--- src/rtl/sigma_seq_pkg.sv ---
// sigma_seq_pkg: shared data width and sequencer state encoding
//   N            data width of signed-magnitude values (MSB sign, 8 fraction bits)
//   seq_state_t  IDLE, ACCUM, DRAIN, DONE
package sigma_seq_pkg;
    localparam int N = 16;
    typedef enum logic [1:0] {IDLE, ACCUM, DRAIN, DONE} seq_state_t;
endpackage

--- src/rtl/adder.sv ---
// adder: N-bit signed-magnitude adder, magnitude wraps, zero result is always +0
//   a, b  in   N  signed-magnitude operands
//   s     out  N  signed-magnitude sum
module adder
    import sigma_seq_pkg::*;
(
    input  logic [N-1:0] a,
    input  logic [N-1:0] b,
    output logic [N-1:0] s
);
    logic [N-2:0] ma, mb, mag;
    logic same, a_ge, sg;
    assign ma   = a[N-2:0];
    assign mb   = b[N-2:0];
    assign same = a[N-1] == b[N-1];
    assign a_ge = ma >= mb;
    assign mag  = same ? ma + mb : (a_ge ? ma - mb : mb - ma);
    assign sg   = same ? a[N-1] : (a_ge ? a[N-1] : b[N-1]);
    assign s    = {sg && (mag != '0), mag};
endmodule

--- src/rtl/sigma4.sv ---
// sigma4: balanced tree of three signed-magnitude adders summing four values
//   a0..a3  in   N  signed-magnitude inputs
//   s       out  N  (a0+a1)+(a2+a3)
module sigma4
    import sigma_seq_pkg::*;
(
    input  logic [N-1:0] a0,
    input  logic [N-1:0] a1,
    input  logic [N-1:0] a2,
    input  logic [N-1:0] a3,
    output logic [N-1:0] s
);
    logic [N-1:0] s01, s23;
    adder u_a01 (.a(a0),  .b(a1),  .s(s01));
    adder u_a23 (.a(a2),  .b(a3),  .s(s23));
    adder u_top (.a(s01), .b(s23), .s(s));
endmodule

--- src/rtl/sigma_accum_seq.sv ---
// sigma_accum_seq: accumulates n_groups sigma4 group sums into one neuron's weighted sum
//   clk, rst             clock, async active-high reset
//   start, n_groups      begin a sum of n_groups groups (IDLE only)
//   in_valid, in_ready   group stream handshake; a0..a3 carry the group
//   out_valid, out_ready result handshake; sum holds the result while out_valid
//   busy                 high whenever not IDLE
module sigma_accum_seq
    import sigma_seq_pkg::*;
#(
    parameter int GW = 4
) (
    input  logic          clk,
    input  logic          rst,
    input  logic          start,
    input  logic [GW-1:0] n_groups,
    input  logic          in_valid,
    output logic          in_ready,
    input  logic [N-1:0]  a0,
    input  logic [N-1:0]  a1,
    input  logic [N-1:0]  a2,
    input  logic [N-1:0]  a3,
    output logic          out_valid,
    input  logic          out_ready,
    output logic [N-1:0]  sum,
    output logic          busy
);
    seq_state_t    state, state_nx;
    logic [GW-1:0] cnt;
    logic [N-1:0]  grp, psum_q, acc, acc_nx;
    logic          psum_v, beat;

    sigma4 u_sigma4 (.a0(a0), .a1(a1), .a2(a2), .a3(a3), .s(grp));
    adder  u_adder  (.a(acc), .b(psum_q), .s(acc_nx));

    assign beat = in_valid && in_ready;

    always_comb begin
        state_nx  = state;
        in_ready  = 1'b0;
        out_valid = 1'b0;
        busy      = state != IDLE;
        case (state)
            IDLE:  if (start) state_nx = (n_groups != '0) ? ACCUM : DONE;
            ACCUM: begin
                in_ready = 1'b1;
                if (in_valid && cnt == GW'(1)) state_nx = DRAIN;
            end
            DRAIN: state_nx = DONE;
            DONE:  begin
                out_valid = 1'b1;
                if (out_ready) state_nx = IDLE;
            end
            default: state_nx = IDLE;
        endcase
        sum = out_valid ? acc : '0;
    end

    // The partial sum registered on one beat folds into acc on the next edge,
    // overlapping with the following beat; DRAIN folds the final one.
    always_ff @(posedge clk or posedge rst) begin
        if (rst) begin
            state  <= IDLE;
            cnt    <= '0;
            psum_q <= '0;
            psum_v <= 1'b0;
            acc    <= '0;
        end else begin
            state  <= state_nx;
            psum_v <= beat;
            if (beat) begin
                psum_q <= grp;
                cnt    <= cnt - 1'b1;
            end
            if (psum_v) acc <= acc_nx;
            if (state == IDLE && start) begin
                acc <= '0;
                cnt <= n_groups;
            end
        end
    end
endmodule

--- config.mk ---
export PLATFORM = asap7
export DESIGN_NAME = sigma_accum_seq
export DESIGN_NICKNAME = d
export VERILOG_FILES = /design/src/rtl/sigma_seq_pkg.sv /design/src/rtl/adder.sv /design/src/rtl/sigma4.sv /design/src/rtl/sigma_accum_seq.sv
export SDC_FILE = /design/constraint.sdc
export NUM_CORES = 1
export LEC_CHECK = 0
export BUFFER_PORTS_ARGS = -buffer_cell BUFx2_ASAP7_75t_R
export CAP_MARGIN = 20
export CORE_ASPECT_RATIO = 1.2
export CORE_MARGIN = 2
export CORE_UTILIZATION = 58
export CORNER = WC
export DETAILED_ROUTE_END_ITERATION = 10
export PLACE_DENSITY_LB_ADDON = 0.12
export SYNTH_ARGS = -nofsm -noshare
export SYNTH_HDL_FRONTEND = slang
export SYNTH_SLANG_ARGS = --single-unit
--- constraint.sdc ---
# times in ps, capacitances in fF
create_clock -name clk -period 1165 [get_ports clk]
set_clock_uncertainty 5 [all_clocks]
set_input_delay 116.5 -clock clk [delete_from_list [all_inputs] [get_ports clk]]
set_output_delay 116.5 -clock clk [all_outputs]
set_load 2 [all_outputs]
==> results.toml <==
[final_layout]
area.growth.synth_to_final_pct = 5.29
most_frequent_standard_cell_in_the_layout_excluding_fill_and_tap_cells = "AND2x2_ASAP7_75t_R"
insertedDiodeCount = 0
post_route_cells_drive_above_1_share = 0.439
num-nets-final = 1729
mostFrequentLayoutCells = "AND2x2_ASAP7_75t_R (141), BUFx2_ASAP7_75t_R (126), AO21x1_ASAP7_75t_R (125)"

[grt]
use_m3 = 0.234
global_route.usage.m4 = 0.0180
maximum_number_of_pins_on_one_net_before_global_route_repair = 31
first_global_vias = 13200
track_usage = 0.105
gr-usage-m2 = 0.229
gr-total-overflow = 0
grt_pass1_wl_mm = 6.61
grt_busiest_layer = "M3"

[worst_setup_path]
start_kind = "primary input"
slowest_delay_ps = 85
worstPathArrival_ps = 1157
kind_of_end_point_of_the_critical_path = "register"
crit_path_start = "a1[0]"
worst_ep_required_time_ps = 1235
path_class = "in -> reg"
critPathMostFrequentCell = "OR4x1_ASAP7_75t_R"
crit_chain = "BUFx2 > INVx1 > AND2x2 > FAx1 > INVx1 > MAJx2 > AO211x2 > OAI21x1 > AO21x1 > OR5x1 > OA211x2 > XOR2x2 > XNOR2x2 > OR4x1 > OR3x1 > AND2x4 > OA211x2 > XNOR2x1 > OR4x1 > OR4x1 > OA31x2"
timing.rr.start = "acc[1]$_DFFE_PP0P_"
critPathSlowestCell = "OR3x1_ASAP7_75t_R"
r2r_setup_slack_ps = 95
critical_path.max_fanout = 9

[sta]
final_min_period_over_clock_period = 0.934
final-setup-viol-count = 0
worst-slew-pin-transition_ps = 198
max_freq_mhz = 920
period_needed_ps = 1088
fin_hold_ws_ps = 35.9
slew_viol_final = 0
timing.max_slew.rel_slack = 0.380
grt_setup_unrepaired = "no"
hold_violations = 0

[clock_network]
cts.htree.levels = 2
hold_buffers = 0
cts_repair_resize_count = 0
cts.sinks = 39
cts_root_buffer = "BUFx4_ASAP7_75t_R"
cts-root-to-sink-buffers = 2
cts_made_buffers = 5
clkSlewWorstSetupHoldPaths_ps = 36
clkLatencyLatePin_ps = 82
post-cts-setup-buffer-count = 0
tritoncts_clock_tree = "done"

[synth]
synth-main-ff-cell = "DFFASRHQNx1_ASAP7_75t_R"
synth_sequential_area_ratio = 0.0832
async_set_or_reset_flop_fraction_in_the_synthesized_netlist = 1.00
netlist_instances = 1548
synth.cell_area_um2 = 178
synth_cell_type_count = 54
synth.top_cell.area_share = 0.0832
ys_warn_count = 1
ys_seq_elements = 39
yosys-top-cells-area = "DFFASRHQNx1_ASAP7_75t_R (8.3%), MAJx2_ASAP7_75t_R (7.3%), AND2x2_ASAP7_75t_R (6.9%), XNOR2x2_ASAP7_75t_R (6.8%), AO21x1_ASAP7_75t_R (6.2%)"
synth_area_leader_cell = "DFFASRHQNx1_ASAP7_75t_R"
postSynthAreaPerCell_um2 = 0.115

[die]
fp-row-count = 70
die_width_um = 20.0
dieHeight_um = 23.2
num_io_pins = 92
effective_utilization_at_floorplan = 0.591
core-area_um2 = 301
die_area_um2 = 463

[route]
dr_wl_m4_um = 335
m2Wirelength_mm = 1.54
drc = 0
ant_nets = 0
dr_total_vias = 14700
m3_wirelength_mm = 2.21
route.detailed.wl_per_inst_um = 2.35
detailedRoute.firstIterationViolations = 335
firstDrtPassIters = 5
drt_wl_total_mm = 4.20
vias_per_inst = 8.23

[placed_design]
io_buffers = 91
dp_hpwl_mm = 3.62
gpl.final_weighted_congestion = 0.599

[run_status]
status = "completed"

[min_path]
hp-class = "in -> async"

[job]
timing.max_cap.violations = 0

[pwr]
post-layout-total-power_mw = 0.712
irDropWorstVdd_mv = 4.12
power.density_cell_area_nw_per_um2 = 3800
leakage_power_summed_over_all_cells_nw = 1830
[layout make-up]
class / instances / area (um2)
well taps: 140 / 4.08
repair buffers: 133 / 10.0
multi-input cells: 1309 / 151
clock buffers: 5 / 0.510
inverters: 121 / 5.31
fillers: 1757 / 114
clock inverters: 2 / 0.160
flip-flops and latches: 39 / 14.8
tie cells: 39 / 1.71
[through the flow]
stage	instances	setup TNS [ps]	utilization	instance area [um2]	worst slack, ps
4_1_cts	1788	0	0.622	187	82.3
5_1_grt	1788	0	0.622	187	53.5
3_5_place_dp	1781	-8.42	0.620	187	-8.42
2_1_floorplan	1586	0	-	179	71.6
6_report	1788	0	0.622	187	77.5
3_3_place_gp	1781	0	0.620	187	1.82
[cells in the mapped netlist, drive strengths merged (12+ instances only)]
cell type and number:
NAND2 115, AO32 17, AO221 27, OA31 17, OR2 61, AND3 50, AO211 19, OR4 30
XOR2 33, AND4 33, AOI21 33, AOI22 13, OAI21 32, AOI211 22, MAJ 99, OA211 48
XNOR2 78, NAND3 21, AND5 14, NOR2 69, INV 121, AND2 144, AO21 128, OR3 68
OR5 12, DFFASRHQN 39, OA21 53, BUF 78, NOR3 12, AO22 22
[path summary, 6_finish.rpt]
kind / endpoint / depth (start not counted)
setup / recovery: psum_q[15]$_DFFE_PP0P_ / 21
hold / removal: cnt[2]$_DFFE_PP0P_ / 2
setup reg to reg: acc[15]$_DFFE_PP0P_ / 20
hold reg to reg: state[1]$_DFFE_PP0P_ / 2
max in group asynchronous: psum_q[2]$_DFFE_PP0P_ / 3
min in group clk: cnt[2]$_DFFE_PP0P_ / 2
[state kept, by name (all words and copies together), names as in the netlist]
register,cells
psum_q,16
state,2
cnt,4
acc,16
psum_v,1
[cell families after synthesis]
group / after synthesis / synth area share
flops: 39 / 0.0832
compound gates: 462 / 0.329
buf+inv: 199 / 0.0693
other cells: 1 / 0.000246
simple gates: 629 / 0.336
xor+xnor: 111 / 0.100
fa+ha+maj: 107 / 0.0823
[critical path, delay by kind of cell]
kind	cells	cell delay (ps)
AND/OR/NAND/NOR	7	442
AO/OA/AOI/OAI	6	261
XOR/XNOR	3	164
adder cells (fa/ha/maj)	2	79
buffers and inverters	3	90
[metal layers]
layer  up-vias  share of wire
M7           -              0
M6           0              0
M5           0          0.025
M4          79          0.080
M3         752           0.53
M2        8112           0.37
M1        5774              -
[report_power, final]
part	total (mW)	switching, mW	internal, mW	leakage, nW
clock network	0.0171	0.0104	0.00671	10.7
registers	0.0833	0.0279	0.0553	95.4
logic	0.612	0.296	0.314	1730
Note: power is estimated with default switching activity, not from simulation.
